**src/rtl/apb2axi_pkg.sv**
```systemverilog
`default_nettype none
// +----------------------------------------------------------------------+
// | Module      : apb2axi_pkg                                            |
// | Description : Shared types, widths and AXI encodings for the APB to  |
// |               AXI bridge transaction manager.                        |
// | Revision    : 1.0 - initial release                                  |
// +----------------------------------------------------------------------+
package apb2axi_pkg;

  localparam int TAG_NUM    = 8;
  localparam int TAG_W      = 3;
  localparam int AXI_ADDR_W = 32;
  localparam int AXI_DATA_W = 32;

  localparam logic [1:0] AXI_BURST_INCR  = 2'b01;
  localparam logic [1:0] AXI_RESP_OKAY   = 2'b00;
  localparam logic [1:0] AXI_RESP_EXOKAY = 2'b01;
  localparam logic [1:0] AXI_RESP_SLVERR = 2'b10;
  localparam logic [1:0] AXI_RESP_DECERR = 2'b11;

  // Descriptor handed over by the request directory
  typedef struct packed {
    logic [AXI_ADDR_W-1:0] addr;
    logic [7:0]            len;
    logic [2:0]            size;
    logic                  is_write;
  } directory_entry_t;

  // Issue FSM encoding
  typedef enum logic [1:0] {
    ST_IDLE    = 2'd0,
    ST_RD_ADDR = 2'd1,
    ST_WR_ADDR = 2'd2,
    ST_WR_DATA = 2'd3
  } issue_state_t;

  // Worst-of two AXI responses (encodings are ordered by severity)
  function automatic logic [1:0] resp_max(input logic [1:0] a, input logic [1:0] b);
    return (a > b) ? a : b;
  endfunction

  // Beat counter increment that sticks at 255
  function automatic logic [7:0] sat_inc(input logic [7:0] v);
    return (v == 8'hFF) ? v : v + 8'd1;
  endfunction

endpackage
`default_nettype wire

```
**src/rtl/apb2axi_txn_mgr_if.sv**
```systemverilog
`default_nettype none
// +----------------------------------------------------------------------+
// | Module      : apb2axi_txn_mgr_if                                     |
// | Description : AXI4 master bus (AW/W/B/AR/R) used by the transaction  |
// |               manager.                                               |
// | Revision    : 1.0 - initial release                                  |
// +----------------------------------------------------------------------+
interface apb2axi_txn_mgr_if;
  import apb2axi_pkg::*;

  logic [TAG_W-1:0]        awid;
  logic [AXI_ADDR_W-1:0]   awaddr;
  logic [7:0]              awlen;
  logic [2:0]              awsize;
  logic [1:0]              awburst;
  logic                    awvalid;
  logic                    awready;

  logic [AXI_DATA_W-1:0]   wdata;
  logic [AXI_DATA_W/8-1:0] wstrb;
  logic                    wlast;
  logic                    wvalid;
  logic                    wready;

  logic [TAG_W-1:0]        bid;
  logic [1:0]              bresp;
  logic                    bvalid;
  logic                    bready;

  logic [TAG_W-1:0]        arid;
  logic [AXI_ADDR_W-1:0]   araddr;
  logic [7:0]              arlen;
  logic [2:0]              arsize;
  logic [1:0]              arburst;
  logic                    arvalid;
  logic                    arready;

  logic [TAG_W-1:0]        rid;
  logic [AXI_DATA_W-1:0]   rdata;
  logic [1:0]              rresp;
  logic                    rlast;
  logic                    rvalid;
  logic                    rready;

  modport master (
    output awid, awaddr, awlen, awsize, awburst, awvalid, input awready,
    output wdata, wstrb, wlast, wvalid, input wready,
    input  bid, bresp, bvalid, output bready,
    output arid, araddr, arlen, arsize, arburst, arvalid, input arready,
    input  rid, rdata, rresp, rlast, rvalid, output rready
  );

  modport slave (
    input  awid, awaddr, awlen, awsize, awburst, awvalid, output awready,
    input  wdata, wstrb, wlast, wvalid, output wready,
    output bid, bresp, bvalid, input bready,
    input  arid, araddr, arlen, arsize, arburst, arvalid, output arready,
    output rid, rdata, rresp, rlast, rvalid, input rready
  );

endinterface
`default_nettype wire

```
**src/rtl/apb2axi_rsp_tracker.sv**
```systemverilog
`default_nettype none
// +----------------------------------------------------------------------+
// | Module      : apb2axi_rsp_tracker                                    |
// | Description : Per-tag busy/len/beat/resp tracking, B-vs-R            |
// |               arbitration and the single-entry completion register.  |
// | Revision    : 1.0 - initial release                                  |
// +----------------------------------------------------------------------+
module apb2axi_rsp_tracker
  import apb2axi_pkg::*;
#(
  parameter int TAG_NUM_P    = TAG_NUM,
  parameter int TAG_W_P      = TAG_W,
  parameter int AXI_DATA_W_P = AXI_DATA_W
) (
  input  logic                    clk,
  input  logic                    rst,
  input  logic                    pop_fire,
  input  logic [TAG_W_P-1:0]      pop_tag,
  input  logic [7:0]              pop_len,
  input  logic                    ar_fire,
  input  logic [TAG_W_P-1:0]      ar_tag,
  input  logic                    aw_fire,
  input  logic [TAG_W_P-1:0]      aw_tag,
  input  logic [TAG_W_P-1:0]      bid,
  input  logic [1:0]              bresp,
  input  logic                    bvalid,
  output logic                    bready,
  input  logic [TAG_W_P-1:0]      rid,
  input  logic [AXI_DATA_W_P-1:0] rdata,
  input  logic [1:0]              rresp,
  input  logic                    rlast,
  input  logic                    rvalid,
  output logic                    rready,
  output logic                    rd_valid,
  output logic [AXI_DATA_W_P-1:0] rd_data,
  output logic [TAG_W_P-1:0]      rd_tag,
  output logic                    rd_last,
  output logic                    cpl_valid,
  output logic [TAG_W_P-1:0]      cpl_tag,
  output logic                    cpl_is_write,
  output logic                    cpl_error,
  output logic [1:0]              cpl_resp,
  output logic [7:0]              cpl_num_beats,
  input  logic                    cpl_ready,
  output logic                    cpl_fire,
  output logic                    protocol_err
);

  logic [TAG_NUM_P-1:0] rd_busy;
  logic [TAG_NUM_P-1:0] wr_busy;
  logic [7:0]           len_q   [TAG_NUM_P];
  logic [7:0]           beats_q [TAG_NUM_P];
  logic [1:0]           resp_q  [TAG_NUM_P];

  logic       b_fire, r_fire, b_hit, r_hit;
  logic [7:0] r_beats_nxt;
  logic [1:0] r_resp_nxt;
  logic [8:0] r_len_plus1;

  // A final R beat waits while the completion slot is taken or a B is
  // competing for it; B always wins the slot.
  assign bready   = !cpl_valid;
  assign rready   = !(rlast && (cpl_valid || bvalid));
  assign b_fire   = bvalid && bready;
  assign r_fire   = rvalid && rready;
  assign b_hit    = wr_busy[bid];
  assign r_hit    = rd_busy[rid];
  assign cpl_fire = cpl_valid && cpl_ready;

  // Accepted beats for known IDs go straight to the read-data sink
  assign rd_valid = r_fire && r_hit;
  assign rd_data  = rd_valid ? rdata : '0;
  assign rd_tag   = rd_valid ? rid : '0;
  assign rd_last  = rd_valid && rlast;

  assign r_beats_nxt = sat_inc(beats_q[rid]);
  assign r_resp_nxt  = resp_max(resp_q[rid], rresp);
  assign r_len_plus1 = {1'b0, len_q[rid]} + 9'd1;

  // Per-tag state, completion register and sticky protocol error
  always_ff @(posedge clk) begin
    if (rst) begin
      rd_busy       <= '0;
      wr_busy       <= '0;
      for (int i = 0; i < TAG_NUM_P; i++) begin
        len_q[i]   <= '0;
        beats_q[i] <= '0;
        resp_q[i]  <= '0;
      end
      cpl_valid     <= 1'b0;
      cpl_tag       <= '0;
      cpl_is_write  <= 1'b0;
      cpl_error     <= 1'b0;
      cpl_resp      <= '0;
      cpl_num_beats <= '0;
      protocol_err  <= 1'b0;
    end else begin
      if (cpl_fire) cpl_valid <= 1'b0;

      if (b_fire) begin
        if (b_hit) begin
          cpl_valid     <= 1'b1;
          cpl_tag       <= bid;
          cpl_is_write  <= 1'b1;
          cpl_resp      <= bresp;
          cpl_error     <= (bresp >= AXI_RESP_SLVERR);
          cpl_num_beats <= len_q[bid] + 8'd1;
          wr_busy[bid]  <= 1'b0;
        end else begin
          protocol_err <= 1'b1;
        end
      end

      if (r_fire) begin
        if (r_hit) begin
          beats_q[rid] <= r_beats_nxt;
          resp_q[rid]  <= r_resp_nxt;
          if (rlast) begin
            cpl_valid     <= 1'b1;
            cpl_tag       <= rid;
            cpl_is_write  <= 1'b0;
            cpl_resp      <= r_resp_nxt;
            cpl_error     <= (r_resp_nxt >= AXI_RESP_SLVERR) ||
                             ({1'b0, r_beats_nxt} != r_len_plus1);
            cpl_num_beats <= r_beats_nxt;
            rd_busy[rid]  <= 1'b0;
          end
        end else begin
          protocol_err <= 1'b1;
        end
      end

      if (ar_fire) rd_busy[ar_tag] <= 1'b1;
      if (aw_fire) wr_busy[aw_tag] <= 1'b1;

      if (pop_fire) begin
        len_q[pop_tag]   <= pop_len;
        beats_q[pop_tag] <= '0;
        resp_q[pop_tag]  <= '0;
      end
    end
  end

endmodule
`default_nettype wire

```
**src/rtl/apb2axi_txn_mgr.sv**
```systemverilog
`default_nettype none
// +----------------------------------------------------------------------+
// | Module      : apb2axi_txn_mgr                                        |
// | Description : Pops directory descriptors, issues them as single AXI4 |
// |               bursts and returns one completion per tag.             |
// | Revision    : 1.0 - initial release                                  |
// +----------------------------------------------------------------------+
module apb2axi_txn_mgr
  import apb2axi_pkg::*;
#(
  parameter int TAG_NUM_P    = TAG_NUM,
  parameter int TAG_W_P      = TAG_W,
  parameter int MAX_OUTST_P  = 4,
  parameter int AXI_ADDR_W_P = AXI_ADDR_W,
  parameter int AXI_DATA_W_P = AXI_DATA_W
) (
  input  logic                      pclk,
  input  logic                      preset,
  input  logic                      dir_pop_valid,
  input  directory_entry_t          dir_pop_entry,
  input  logic [TAG_W_P-1:0]        dir_pop_tag,
  output logic                      dir_pop_ready,
  output logic                      dir_cpl_valid,
  output logic [TAG_W_P-1:0]        dir_cpl_tag,
  output logic                      dir_cpl_is_write,
  output logic                      dir_cpl_error,
  output logic [1:0]                dir_cpl_resp,
  output logic [7:0]                dir_cpl_num_beats,
  input  logic                      dir_cpl_ready,
  input  logic                      wd_valid,
  input  logic [AXI_DATA_W_P-1:0]   wd_data,
  input  logic [AXI_DATA_W_P/8-1:0] wd_strb,
  output logic                      wd_ready,
  output logic                      rd_valid,
  output logic [AXI_DATA_W_P-1:0]   rd_data,
  output logic [TAG_W_P-1:0]        rd_tag,
  output logic                      rd_last,
  apb2axi_txn_mgr_if.master         axi,
  output logic                      protocol_err
);

  localparam int                OUT_W = $clog2(MAX_OUTST_P + 1);
  localparam logic [OUT_W-1:0]  MAX_C = OUT_W'(MAX_OUTST_P);

  issue_state_t              state;
  logic [OUT_W-1:0]          outst_cnt;
  logic [7:0]                wbeat;
  logic [TAG_W_P-1:0]        ar_id, aw_id;
  logic [AXI_ADDR_W_P-1:0]   ar_addr, aw_addr;
  logic [7:0]                ar_len, aw_len;
  logic [2:0]                ar_size, aw_size;
  logic                      ar_valid, aw_valid;
  logic                      pop_fire, issue_rd, issue_wr, in_wdata, w_fire, cpl_fire;

  assign dir_pop_ready = (state == ST_IDLE) && (outst_cnt < MAX_C);
  assign pop_fire      = dir_pop_valid && dir_pop_ready;
  assign issue_rd      = ar_valid && axi.arready;
  assign issue_wr      = aw_valid && axi.awready;

  // Write data is only exposed once the AW handshake has happened
  assign in_wdata   = (state == ST_WR_DATA);
  assign axi.wvalid = in_wdata && wd_valid;
  assign wd_ready   = in_wdata && axi.wready;
  assign axi.wdata  = in_wdata ? wd_data : '0;
  assign axi.wstrb  = in_wdata ? wd_strb : '0;
  assign axi.wlast  = in_wdata && (wbeat == 8'd0);
  assign w_fire     = axi.wvalid && axi.wready;

  assign axi.arid    = ar_id;
  assign axi.araddr  = ar_addr;
  assign axi.arlen   = ar_len;
  assign axi.arsize  = ar_size;
  assign axi.arburst = AXI_BURST_INCR;
  assign axi.arvalid = ar_valid;
  assign axi.awid    = aw_id;
  assign axi.awaddr  = aw_addr;
  assign axi.awlen   = aw_len;
  assign axi.awsize  = aw_size;
  assign axi.awburst = AXI_BURST_INCR;
  assign axi.awvalid = aw_valid;

  // Issue FSM: pop a descriptor, present its address, stream write beats
  always_ff @(posedge pclk) begin
    if (preset) begin
      state    <= ST_IDLE;
      ar_id    <= '0;
      ar_addr  <= '0;
      ar_len   <= '0;
      ar_size  <= '0;
      ar_valid <= 1'b0;
      aw_id    <= '0;
      aw_addr  <= '0;
      aw_len   <= '0;
      aw_size  <= '0;
      aw_valid <= 1'b0;
      wbeat    <= '0;
    end else begin
      case (state)
        ST_IDLE: begin
          if (pop_fire) begin
            if (dir_pop_entry.is_write) begin
              aw_id    <= dir_pop_tag;
              aw_addr  <= dir_pop_entry.addr;
              aw_len   <= dir_pop_entry.len;
              aw_size  <= dir_pop_entry.size;
              aw_valid <= 1'b1;
              state    <= ST_WR_ADDR;
            end else begin
              ar_id    <= dir_pop_tag;
              ar_addr  <= dir_pop_entry.addr;
              ar_len   <= dir_pop_entry.len;
              ar_size  <= dir_pop_entry.size;
              ar_valid <= 1'b1;
              state    <= ST_RD_ADDR;
            end
          end
        end
        ST_RD_ADDR: begin
          if (issue_rd) begin
            ar_valid <= 1'b0;
            state    <= ST_IDLE;
          end
        end
        ST_WR_ADDR: begin
          if (issue_wr) begin
            aw_valid <= 1'b0;
            wbeat    <= aw_len;
            state    <= ST_WR_DATA;
          end
        end
        ST_WR_DATA: begin
          if (w_fire) begin
            if (wbeat == 8'd0) state <= ST_IDLE;
            else               wbeat <= wbeat - 8'd1;
          end
        end
        default: state <= ST_IDLE;
      endcase
    end
  end

  // Bursts in flight: up on address handshake, down on completion handshake
  always_ff @(posedge pclk) begin
    if (preset) begin
      outst_cnt <= '0;
    end else if ((issue_rd || issue_wr) && !cpl_fire) begin
      outst_cnt <= outst_cnt + OUT_W'(1);
    end else if (!(issue_rd || issue_wr) && cpl_fire) begin
      outst_cnt <= outst_cnt - OUT_W'(1);
    end
  end

  apb2axi_rsp_tracker #(
    .TAG_NUM_P    (TAG_NUM_P),
    .TAG_W_P      (TAG_W_P),
    .AXI_DATA_W_P (AXI_DATA_W_P)
  ) u_rsp_tracker (
    .clk           (pclk),
    .rst           (preset),
    .pop_fire      (pop_fire),
    .pop_tag       (dir_pop_tag),
    .pop_len       (dir_pop_entry.len),
    .ar_fire       (issue_rd),
    .ar_tag        (ar_id),
    .aw_fire       (issue_wr),
    .aw_tag        (aw_id),
    .bid           (axi.bid),
    .bresp         (axi.bresp),
    .bvalid        (axi.bvalid),
    .bready        (axi.bready),
    .rid           (axi.rid),
    .rdata         (axi.rdata),
    .rresp         (axi.rresp),
    .rlast         (axi.rlast),
    .rvalid        (axi.rvalid),
    .rready        (axi.rready),
    .rd_valid      (rd_valid),
    .rd_data       (rd_data),
    .rd_tag        (rd_tag),
    .rd_last       (rd_last),
    .cpl_valid     (dir_cpl_valid),
    .cpl_tag       (dir_cpl_tag),
    .cpl_is_write  (dir_cpl_is_write),
    .cpl_error     (dir_cpl_error),
    .cpl_resp      (dir_cpl_resp),
    .cpl_num_beats (dir_cpl_num_beats),
    .cpl_ready     (dir_cpl_ready),
    .cpl_fire      (cpl_fire),
    .protocol_err  (protocol_err)
  );

endmodule
`default_nettype wire

```
**src/flat_wrapper.sv**
```systemverilog
// flat-port wrapper written by rule: the top's interface ports become plain ports
module apb2axi_txn_mgr_flat import apb2axi_pkg::*;
#(
  parameter int TAG_NUM_P    = TAG_NUM,
  parameter int TAG_W_P      = TAG_W,
  parameter int MAX_OUTST_P  = 4,
  parameter int AXI_ADDR_W_P = AXI_ADDR_W,
  parameter int AXI_DATA_W_P = AXI_DATA_W
)
  (pclk, preset, dir_pop_valid, dir_pop_entry, dir_pop_tag, dir_pop_ready, dir_cpl_valid, dir_cpl_tag, dir_cpl_is_write, dir_cpl_error, dir_cpl_resp, dir_cpl_num_beats, dir_cpl_ready, wd_valid, wd_data, wd_strb, wd_ready, rd_valid, rd_data, rd_tag, rd_last, protocol_err, axi_awid, axi_awaddr, axi_awlen, axi_awsize, axi_awburst, axi_awvalid, axi_awready, axi_wdata, axi_wstrb, axi_wlast, axi_wvalid, axi_wready, axi_bid, axi_bresp, axi_bvalid, axi_bready, axi_arid, axi_araddr, axi_arlen, axi_arsize, axi_arburst, axi_arvalid, axi_arready, axi_rid, axi_rdata, axi_rresp, axi_rlast, axi_rvalid, axi_rready);
  apb2axi_txn_mgr_if axi_i ();
  input  logic pclk;
  input  logic preset;
  input  logic dir_pop_valid;
  input  directory_entry_t dir_pop_entry;
  input  logic [TAG_W_P-1:0] dir_pop_tag;
  output logic dir_pop_ready;
  output logic dir_cpl_valid;
  output logic [TAG_W_P-1:0] dir_cpl_tag;
  output logic dir_cpl_is_write;
  output logic dir_cpl_error;
  output logic [1:0] dir_cpl_resp;
  output logic [7:0] dir_cpl_num_beats;
  input  logic dir_cpl_ready;
  input  logic wd_valid;
  input  logic [AXI_DATA_W_P-1:0] wd_data;
  input  logic [AXI_DATA_W_P/8-1:0] wd_strb;
  output logic wd_ready;
  output logic rd_valid;
  output logic [AXI_DATA_W_P-1:0] rd_data;
  output logic [TAG_W_P-1:0] rd_tag;
  output logic rd_last;
  output logic protocol_err;
  output wire logic [$bits(axi_i.awid)-1:0] axi_awid;
  output wire logic [$bits(axi_i.awaddr)-1:0] axi_awaddr;
  output wire logic [$bits(axi_i.awlen)-1:0] axi_awlen;
  output wire logic [$bits(axi_i.awsize)-1:0] axi_awsize;
  output wire logic [$bits(axi_i.awburst)-1:0] axi_awburst;
  output wire logic [$bits(axi_i.awvalid)-1:0] axi_awvalid;
  input wire logic [$bits(axi_i.awready)-1:0] axi_awready;
  output wire logic [$bits(axi_i.wdata)-1:0] axi_wdata;
  output wire logic [$bits(axi_i.wstrb)-1:0] axi_wstrb;
  output wire logic [$bits(axi_i.wlast)-1:0] axi_wlast;
  output wire logic [$bits(axi_i.wvalid)-1:0] axi_wvalid;
  input wire logic [$bits(axi_i.wready)-1:0] axi_wready;
  input wire logic [$bits(axi_i.bid)-1:0] axi_bid;
  input wire logic [$bits(axi_i.bresp)-1:0] axi_bresp;
  input wire logic [$bits(axi_i.bvalid)-1:0] axi_bvalid;
  output wire logic [$bits(axi_i.bready)-1:0] axi_bready;
  output wire logic [$bits(axi_i.arid)-1:0] axi_arid;
  output wire logic [$bits(axi_i.araddr)-1:0] axi_araddr;
  output wire logic [$bits(axi_i.arlen)-1:0] axi_arlen;
  output wire logic [$bits(axi_i.arsize)-1:0] axi_arsize;
  output wire logic [$bits(axi_i.arburst)-1:0] axi_arburst;
  output wire logic [$bits(axi_i.arvalid)-1:0] axi_arvalid;
  input wire logic [$bits(axi_i.arready)-1:0] axi_arready;
  input wire logic [$bits(axi_i.rid)-1:0] axi_rid;
  input wire logic [$bits(axi_i.rdata)-1:0] axi_rdata;
  input wire logic [$bits(axi_i.rresp)-1:0] axi_rresp;
  input wire logic [$bits(axi_i.rlast)-1:0] axi_rlast;
  input wire logic [$bits(axi_i.rvalid)-1:0] axi_rvalid;
  output wire logic [$bits(axi_i.rready)-1:0] axi_rready;
  assign axi_awid = axi_i.awid;
  assign axi_awaddr = axi_i.awaddr;
  assign axi_awlen = axi_i.awlen;
  assign axi_awsize = axi_i.awsize;
  assign axi_awburst = axi_i.awburst;
  assign axi_awvalid = axi_i.awvalid;
  assign axi_i.awready = axi_awready;
  assign axi_wdata = axi_i.wdata;
  assign axi_wstrb = axi_i.wstrb;
  assign axi_wlast = axi_i.wlast;
  assign axi_wvalid = axi_i.wvalid;
  assign axi_i.wready = axi_wready;
  assign axi_i.bid = axi_bid;
  assign axi_i.bresp = axi_bresp;
  assign axi_i.bvalid = axi_bvalid;
  assign axi_bready = axi_i.bready;
  assign axi_arid = axi_i.arid;
  assign axi_araddr = axi_i.araddr;
  assign axi_arlen = axi_i.arlen;
  assign axi_arsize = axi_i.arsize;
  assign axi_arburst = axi_i.arburst;
  assign axi_arvalid = axi_i.arvalid;
  assign axi_i.arready = axi_arready;
  assign axi_i.rid = axi_rid;
  assign axi_i.rdata = axi_rdata;
  assign axi_i.rresp = axi_rresp;
  assign axi_i.rlast = axi_rlast;
  assign axi_i.rvalid = axi_rvalid;
  assign axi_rready = axi_i.rready;
  apb2axi_txn_mgr #(.TAG_NUM_P(TAG_NUM_P), .TAG_W_P(TAG_W_P), .MAX_OUTST_P(MAX_OUTST_P), .AXI_ADDR_W_P(AXI_ADDR_W_P), .AXI_DATA_W_P(AXI_DATA_W_P)) u_core (.pclk(pclk), .preset(preset), .dir_pop_valid(dir_pop_valid), .dir_pop_entry(dir_pop_entry), .dir_pop_tag(dir_pop_tag), .dir_pop_ready(dir_pop_ready), .dir_cpl_valid(dir_cpl_valid), .dir_cpl_tag(dir_cpl_tag), .dir_cpl_is_write(dir_cpl_is_write), .dir_cpl_error(dir_cpl_error), .dir_cpl_resp(dir_cpl_resp), .dir_cpl_num_beats(dir_cpl_num_beats), .dir_cpl_ready(dir_cpl_ready), .wd_valid(wd_valid), .wd_data(wd_data), .wd_strb(wd_strb), .wd_ready(wd_ready), .rd_valid(rd_valid), .rd_data(rd_data), .rd_tag(rd_tag), .rd_last(rd_last), .axi(axi_i), .protocol_err(protocol_err));
endmodule
```
**config.mk**
```make
export PLATFORM = asap7
export DESIGN_NAME = apb2axi_txn_mgr_flat
export DESIGN_NICKNAME = d
export VERILOG_FILES = /design/src/rtl/apb2axi_pkg.sv /design/src/rtl/apb2axi_txn_mgr_if.sv /design/src/rtl/apb2axi_rsp_tracker.sv /design/src/rtl/apb2axi_txn_mgr.sv /design/src/flat_wrapper.sv
export SDC_FILE = /design/constraint.sdc
export NUM_CORES = 1
export LEC_CHECK = 0
export ABC_AREA = 1
export BUFFER_PORTS_ARGS = -buffer_cell BUFx2_ASAP7_75t_R
export CORE_MARGIN = 1.2
export CORE_UTILIZATION = 52
export CORNER = BC
export DETAILED_ROUTE_END_ITERATION = 8
export HOLD_SLACK_MARGIN = 5.0
export PLACE_DENSITY = 0.76
export SLEW_MARGIN = 20
export SYNTH_ARGS = -nofsm -noshare
export SYNTH_HDL_FRONTEND = slang
export SYNTH_SLANG_ARGS = --single-unit
export TNS_END_PERCENT = 50
```
**constraint.sdc**
```tcl
# times in ps, capacitances in fF
create_clock -name pclk -period 390 [get_ports pclk]
set_clock_uncertainty 20 [all_clocks]
set_input_delay 58.5 -clock pclk [delete_from_list [all_inputs] [get_ports pclk]]
set_output_delay 58.5 -clock pclk [all_outputs]
set_load 2 [all_outputs]
```
==> impl_metrics.csv, run 1 <==
group,metric,value,unit
yosys,ys_seq_elements,284,
setup_path,cp_data_required_time,312,ps
yosys,synth_cells,2062,
setup_path,timing.rr.end,"u_core.u_rsp_tracker.len_q[7][3]",
timing,tightest_slew,217,ps
status,outcome,"finished clean",
power,leakagePower,185,nW
setup_path,r2r_start,"u_core.state[0]",
setup_path,slowest_delay,32,ps
timing,setup_viol,0,
clock_network,numClockSinks,284,
clock_network,clk_path_buf_depth,3,
global_routing,grt_pass1_wl,9530,µm
yosys,synth-main-ff-cell,"DFFHQNx1",
timing,period_needed,358,ps
yosys,yosysTopAreaCellShare,34.3,%
yosys,synth_warnings,1,
power,power_density,11200,mW/mm²
yosys,yosys.area.top_type,"DFFHQNx1",
clock_network,ctsHtreeMaxLevel,1,
timing,rsz0062_at_grt,"false",
clock_network,cts_root_buffer,"BUFx8",
timing,fin_tns_setup,0,ps
setup_path,critPathBufInv,4,
detailed_routing,wl_per_cell,2.43,µm
timing,finalCritPeriodShare,91.7,%
global_routing,track_usage,12.7,%
die,design.die.area,574,µm²
setup_path,cp.depth,9,
cells_and_area,final_nets,2566,
cells_and_area,area_delta_synth_final,14.8,%
clock_network,cts_resized,0,
detailed_routing,final_antenna_net_count,0,
setup_path,crit_family,"buffers and inverters",
timing,max_freq,2800,MHz
clock_network,path_clk_slew,17,ps
setup_path,crit_chain,"BUFx2, BUFx6f, NOR2x1, OAI21x1, AOI21x1, OAI21x1, INVx3, AND2x2, BUFx2",
global_routing,grt_pass1_vias,17675,
die,fp.dieW,24.0,µm
clock_network,cts_buffers,16,
clock_network,cts_tree,"built",
cells_and_area,antenna_cells,0,
die,io_pins,330,
setup_path,arrival,279,ps
clock_network,clock_latency,70,ps
setup_path,endpoint,"rd_data[6]",
setup_path,endpoint_kind,"output port",
global_routing,grt_max_degree,108,
die,core_area,458,µm²
yosys,synth_cell_types,46,
flow_run,maxCapViolations,0,
setup_path,crit_fanout,41,
timing,slew_violations,0,
setup_path,ff2ff_setup_slack,65,ps
timing,hold_viol_final,0,
yosys,synthArstFlopShare,0,%
setup_path,worstRegToRegCells,9,
yosys,synth_area,242,µm²
yosys,ys_top_cells_by_area,"DFFHQNx1 34%, AND2x2 8.8%, NAND2x1 7.1%, OA21x2 6.3%, INVx1 6.2%",
detailed_routing,firstDrtPassIters,4,
die,start_util,52.7,%
die,die_h,24.0,µm
yosys,ys_top_cells_by_count,"343 x INVx1, 284 x DFFHQNx1, 244 x AND2x2, 195 x NAND2x1, 161 x NOR2x1",
detailed_routing,drc,0,
placed_design,dp_slack,24.7,ps
placed_design,dp_hpwl,4710,µm
cells_and_area,drive_gt1_share,40.7,%
placed_design,port_buffers,325,
setup_path,critPathLaunchType,"input port",
placed_design,place.gp.congestion,0.642,
detailed_routing,via_per_inst,7.33,
timing,relSlewSlack,32.1,%
yosys,synth_most_common_cell,"INVx1",
power,ir_drop,6.36,mV
setup_path,crit_start,"axi_rid[0]",
timing,fin_ws,32.4,ps
min_path,hold_class,"in2reg",
detailed_routing,num_vias,19035,
die,num_rows,79,
setup_path,slowest_stage,"AND2x2",
global_routing,grt-ovfl-total,0,
yosys,synth-seq-area-share,34.3,%
setup_path,path_class,"in2out",
yosys,avgSynthCellArea,0.117,µm²
detailed_routing,drt-total-wl,6310,µm
detailed_routing,drt_iter0_markers,331,
## logic make-up (layout without fill, tap and decap cells)
family / count (synthesis) / after routing / synth area share (%)
flops: 284 / 284 / 34.3
simple gates: 718 / 718 / 27.7
buf+inv: 466 / 842 / 11.1
xor+xnor: 15 / 15 / 1.01
other cells: 2 / 4 / 0.0362
compound gates: 577 / 577 / 25.9
## placed cells by master (no fill, tap or decap), types with 3 or more instances in the layout
master / synthesis / routed
BUFx2: 79 / 420
INVx1: 343 / 342
DFFHQNx1: 284 / 284
AND2x2: 244 / 244
NAND2x1: 195 / 194
NOR2x1: 161 / 161
OA21x2: 149 / 149
AO21x1: 140 / 140
AOI21x1: 72 / 72
AO22x1: 70 / 70
OAI21x1: 66 / 66
OA211x2: 55 / 55
AND3x1: 41 / 41
BUFx3: 8 / 40
OR4x1: 21 / 21
NAND3x1: 19 / 19
NOR2x2: 14 / 14
BUFx16f: 0 / 13
XOR2x2: 11 / 11
AOI22x1: 10 / 10
NAND2x2: 6 / 7
NOR3x1: 6 / 6
AO32x1: 6 / 6
OAI22x1: 5 / 5
BUFx12: 0 / 5
BUFx6f: 12 / 5
INVx2: 3 / 4
AND3x4: 4 / 4
BUFx8: 0 / 3
INVx6: 0 / 3
## area by class of cell
cell class	count	area, µm²
clock buffers	23	6.42
clock inverters	5	1.08
fillers	2289	181
inverters	349	15.5
multi-input cells	1310	132
flip-flops and latches	284	82.8
well taps	158	4.61
tie cells	4	0.175
repair buffers	465	34.8
## stage by stage
step | cells | area, µm² | util [%] | power [mW] | hold WS, ps
finish | 2598 | 277 | 60.5 | 3.12 | 7.69
global route | 2598 | 277 | 60.5 | 3.18 | 5.28
CTS | 2597 | 277 | 60.5 | 3.11 | 5.21
detailed placement | 2475 | 263 | 57.4 | 2.22 | 22.4
global placement | 2475 | 263 | 57.4 | 2.21 | 21.3
floorplan | 2064 | 242 | - | 2.03 | 20.2
## tightest hold or removal path, stage by stage
cell and delay [ps]:
BUFx2 10, BUFx2 12, BUFx2 13, OA21x2 16
## sequential cells by signal (all words and copies together), names as in the netlist, 8 cells and up
signal / flops
u_core.u_rsp_tracker.beats_q: 64
u_core.wbeat: 8
u_core.axi.awaddr: 32
u_core.u_rsp_tracker.cpl_num_beats: 8
u_core.axi.awlen: 8
u_core.axi.arlen: 8
u_core.u_rsp_tracker.resp_q: 16
u_core.u_rsp_tracker.wr_busy: 8
u_core.u_rsp_tracker.rd_busy: 8
u_core.u_rsp_tracker.len_q: 64
u_core.axi.araddr: 32
## worst min path at each step
stage / startpoint / to / slack [ps] / cells past startpoint
2_1_floorplan: u_core.wbeat[7] / u_core.wbeat[7] / 20 / 1
3_3_place_gp: u_core.wbeat[7] / u_core.wbeat[7] / 21 / 1
3_5_place_dp: u_core.wbeat[7] / u_core.wbeat[7] / 22 / 1
4_1_cts: dir_pop_entry[16] / u_core.axi.araddr[4] / 5 / 4
5_1_grt: dir_pop_entry[9] / u_core.u_rsp_tracker.len_q[7][5] / 5 / 3
6_report: dir_pop_entry[12] / u_core.axi.araddr[0] / 8 / 4
## power breakdown
group | leakage (nW) | switching [mW] | total (mW) | internal, mW
Sequential | 46.6 | 0.0756 | 1.35 | 1.27
Clock | 6.99 | 0.419 | 0.901 | 0.481
Combinational | 132 | 0.462 | 0.865 | 0.402
Total | 185 | 0.957 | 3.12 | 2.16
## layer usage
layer	routed length, µm	vias to the layer above	track usage, %
M1	-	7305	-
M4	741	267	4.26
M5	284	2	3.48
M2	2190	10113	27.4
M6	1	0	0
M3	3090	1348	26.3
M7	0	-	0
## what timing repair did
action                    4_1_cts  5_1_grt
hold endpoints to repair      158        1
hold buffers                   94        1
setup buffers                   0        0
Note: power is estimated with default switching activity, not from simulation.
==> run 2, diff against run 1 <==
- RECOVER_POWER: not set -> 100
==> impl_metrics.csv, run 2 (synthesis gave the netlist of run 1 again) <==
group,metric,value,unit
cells_and_area,final_cell_mix,"437 x BUFx2, 344 x INVx1, 284 x DFFHQNx1",
setup_path,timing.rr.end,"u_core.u_rsp_tracker.beats_q[3][6]",
clock_network,cts_tree,"built",
die,design.die.area,574,µm²
detailed_routing,drc,0,
die,io_pins,330,
clock_network,ctsHtreeMaxLevel,1,
min_path,hold_class,"in2reg",
clock_network,cts_buffers,16,
clock_network,path_clk_slew,17,ps
die,num_rows,79,
placed_design,dp_slack,24.7,ps
timing,period_needed,357,ps
setup_path,path_class,"in2out",
cells_and_area,reg_top3,"u_core.u_rsp_tracker.beats_q: 64 flops, u_core.u_rsp_tracker.len_q: 64 flops",
clock_network,cts_root_buffer,"BUFx8",
global_routing,grt-ovfl-total,0,
status,outcome,"finished clean",
power,ir_drop,6.32,mV
power,leakagePower,184,nW
detailed_routing,drt_iter0_markers,345,
die,start_util,52.7,%
setup_path,critPathLaunchType,"input port",
setup_path,cp_data_required_time,312,ps
cells_and_area,drive_gt1_share,40.0,%
global_routing,grt_pass1_vias,17675,
global_routing,grt_pass1_wl,9530,µm
global_routing,grt_max_degree,108,
detailed_routing,final_antenna_net_count,0,
placed_design,postPlaceCellArea,263,µm²
die,core_area,458,µm²
timing,holdWs,8.10,ps
cells_and_area,antenna_cells,0,
setup_path,endpoint,"rd_data[6]",
power,p_total,3.11,mW
clock_network,clk_path_buf_depth,3,
timing,setup_viol,0,
setup_path,crit_start,"axi_rid[0]",
timing,tightest_slew,259,ps
timing,fin_tns_setup,0,ps
detailed_routing,via_per_inst,7.32,
cells_and_area,stdcell_area,276,µm²
placed_design,place.gp.congestion,0.642,
detailed_routing,wl_per_cell,2.43,µm
clock_network,ctsHoldBuffers,94,
timing,slew_violations,0,
detailed_routing,firstDrtPassIters,4,
setup_path,endpoint_kind,"output port",
power,power_density,11300,mW/mm²
detailed_routing,num_vias,19023,
setup_path,worstRegToRegCells,10,
timing,max_freq,2800,MHz
placed_design,port_buffers,325,
clock_network,cts_resized,0,
setup_path,ff2ff_setup_slack,45,ps
cells_and_area,final_nets,2566,
global_routing,track_usage,12.7,%
clock_network,cts_setup_buffers,0,
clock_network,numClockSinks,284,
flow_run,maxCapViolations,0,
die,die_h,24.0,µm
setup_path,r2r_start,"u_core.u_rsp_tracker.cpl_valid",
timing,rsz0062_at_grt,"false",
placed_design,dp_hpwl,4710,µm
timing,hold_viol_final,0,
timing,fin_ws,33.0,ps
setup_path,arrival,278,ps
timing,relSlewSlack,18.9,%
die,fp.dieW,24.0,µm
cells_and_area,area_delta_synth_final,14.3,%
timing,finalCritPeriodShare,91.5,%
clock_network,clock_latency,69,ps
cells_and_area,final_common_cell,"BUFx2",
setup_path,crit_fanout,41,
detailed_routing,drt-total-wl,6300,µm
[run 2: worst max-delay path: stages]
cell and delay (ps):
BUFx2 19, BUFx6f 23, NOR2x1 15, OAI21x1 13, AOI21x1 12, OAI21x1 26, INVx3 29, AND2x2 32
BUFx2 16
[run 2: stage by stage]
stage          std cells  utilization (%)
5_1_grt             2598             60.2
3_3_place_gp        2475             57.4
3_5_place_dp        2475             57.4
6_report            2598             60.2
4_1_cts             2597             60.5
2_1_floorplan       2064                -
[run 2: power breakdown]
part	internal [mW]	switching (mW)	total, mW
Clock	0.481	0.419	0.901
Sequential	1.27	0.0756	1.35
Combinational	0.402	0.460	0.862
Total	2.16	0.955	3.11
[run 2: how the worst min path moves through the flow]
stage                                       endpoint  cells after the start  slack (ps)         startpoint
global placement                     u_core.wbeat[7]                      1          21    u_core.wbeat[7]
CTS                             u_core.axi.araddr[4]                      4           5  dir_pop_entry[16]
floorplan                            u_core.wbeat[7]                      1          20    u_core.wbeat[7]
finish                          u_core.axi.araddr[0]                      4           8  dir_pop_entry[12]
global route        u_core.u_rsp_tracker.len_q[7][5]                      3           5   dir_pop_entry[9]
detailed placement                   u_core.wbeat[7]                      1          22    u_core.wbeat[7]
[run 2: layout make-up]
cell class / count / area, µm²
fill: 2308 / 182
tap: 158 / 4.61
sequential: 284 / 82.8
multi-input combinational: 1310 / 131
clock inverter: 5 / 1.08
clock buffer: 23 / 6.42
tie: 4 / 0.175
inverter: 349 / 15.5
timing repair buffer: 465 / 34.5
[run 2: routing by layer]
| metal | global-route usage (%) | wire length (µm) | up-vias |
|---|---|---|---|
| M4 | 4.26 | 737 | 264 |
| M6 | 0 | 1 | 0 |
| M7 | 0 | 0 | - |
| M3 | 26.3 | 3080 | 1327 |
| M5 | 3.48 | 290 | 2 |
| M2 | 27.4 | 2190 | 10125 |
| M1 | - | - | 7305 |
==> run 3, diff against run 2 <==
- clock period: 390 -> 411 ps (I/O delays scaled with it)
==> impl_metrics.csv, run 3 (synthesis gave the netlist of run 1 again) <==
group,metric,value,unit
setup_path,worstRegToRegCells,10,
die,num_rows,79,
placed_design,place.gp.congestion,0.642,
cells_and_area,reg_top3,"u_core.u_rsp_tracker.beats_q: 64 flops, u_core.u_rsp_tracker.len_q: 64 flops",
min_path,hold_start,"axi_bresp[0]",
cells_and_area,antenna_cells,0,
placed_design,dp_hpwl,4710,µm
placed_design,port_buffers,325,
die,io_pins,330,
clock_network,clock_latency,66,ps
global_routing,grt_pass1_vias,17463,
setup_path,cp_data_required_time,451,ps
timing,rsz0062_at_grt,"false",
cells_and_area,final_common_cell,"BUFx2",
timing,setup_viol,0,
setup_path,crit_fanout,28,
cells_and_area,final_nets,2543,
min_path,hold_class,"in2reg",
setup_path,r2r_start,"u_core.u_rsp_tracker.cpl_valid",
die,design.die.area,574,µm²
timing,max_freq,2620,MHz
cells_and_area,fill_cells,2357,
timing,hold_viol_final,0,
timing,slew_violations,0,
detailed_routing,num_vias,18818,
detailed_routing,drt_iter0_markers,360,
cells_and_area,final_cell_mix,"425 x BUFx2, 344 x INVx1, 284 x DFFHQNx1",
global_routing,track_usage,12.7,%
setup_path,endpoint_kind,"register",
clock_network,clk_path_buf_depth,3,
cells_and_area,drive_gt1_share,39.5,%
die,die_h,24.0,µm
global_routing,grt_pass1_wl,9530,µm
timing,holdWs,5.52,ps
setup_path,crit_start,"axi_rid[0]",
global_routing,grt_max_degree,79,
power,power_density,10600,mW/mm²
setup_path,path_class,"in2reg",
power,leakagePower,182,nW
detailed_routing,wl_per_cell,2.45,µm
clock_network,cts_root_buffer,"BUFx8",
detailed_routing,drt-total-wl,6310,µm
clock_network,cts_setup_buffers,0,
cells_and_area,area_delta_synth_final,13.3,%
timing,tightest_slew,181,ps
detailed_routing,drc,0,
die,core_area,458,µm²
clock_network,cts_tree,"built",
detailed_routing,firstDrtPassIters,6,
timing,period_needed,381,ps
clock_network,numClockSinks,284,
timing,fin_tns_setup,0,ps
power,ir_drop,5.68,mV
detailed_routing,via_per_inst,7.31,
setup_path,critPathLaunchType,"input port",
timing,relSlewSlack,43.3,%
die,start_util,52.7,%
detailed_routing,final_antenna_net_count,0,
flow_run,maxCapViolations,0,
clock_network,ctsHtreeMaxLevel,1,
clock_network,cts_buffers,16,
global_routing,grt-ovfl-total,0,
die,fp.dieW,24.0,µm
status,outcome,"finished clean",
setup_path,arrival,422,ps
clock_network,path_clk_slew,15,ps
timing,finalCritPeriodShare,92.8,%
min_path,holdPathStages,4,
[run 3: cell count changes in the layout (fill, tap and decap cells not counted), sizes merged]
cell / delta
BUF: -24
CKINVDC: -1
INV: +1
[run 3: layer usage]
metal,wire length [µm],vias up,global-route usage (%)
M5,317,2,3.85
M7,0,-,0
M6,2,0,0
M1,-,7259,-
M2,2160,9901,27.8
M3,3040,1379,25.8
M4,783,277,4.22
[run 3: area by class of cell]
cell class	count	area [µm²]	share of cell area [%]
tie	4	0.175	0.0639
clock inverter	5	0.700	0.256
multi-input combinational	1310	131	47.9
clock buffer	22	6.11	2.23
timing repair buffer	442	32.8	12.0
sequential	284	82.8	30.3
inverter	349	15.5	5.65
tap	158	4.61	1.68
[run 3: worst paths after layout]
| kind | endpoint | slack [ps] |
|---|---|---|
| hold reg to reg | u_core.wbeat[7] | 23 |
| setup / recovery | u_core.u_rsp_tracker.cpl_num_beats[1] | 30 |
| hold / removal | u_core.u_rsp_tracker.cpl_resp[0] | 6 |
| setup reg to reg | u_core.u_rsp_tracker.beats_q[5][7] | 78 |
[run 3: critical path: stages]
cell and delay (ps):
BUFx2 31, INVx8 22, BUFx2 65, NAND2x1 17, NAND3x1 17, NAND2x1 15, NOR2x2 14, NOR2x2 14
NAND2x1 24, NOR2x1 30, AO21x1 40, AO21x1 24, OA21x2 17
[run 3: report_power, final]
group	switching, mW	internal [mW]
clock	0.383	0.427
sequential	0.0708	1.21
combinational	0.436	0.376
[run 3: timing repair]
| item | 4_1_cts | 5_1_grt |
|---|---|---|
| gates resized for setup | 0 | 0 |
| endpoints found under the hold margin | 150 | 0 |
| hold buffers | 85 | 0 |
[run 3: per-stage QoR]
stage                     instances  utilization [%]  total power, mW  worst slack (ps)  area, µm²
after floorplan                2064                -             1.92              90.7        242
after global placement         2462             57.1             2.10              23.8        262
after detailed placement       2462             57.1             2.10              14.1        262
after CTS                      2574             60.0             2.90              46.0        275
after global routing           2574             59.7             2.97              18.3        274
final                          2574             59.7             2.90              29.5        274
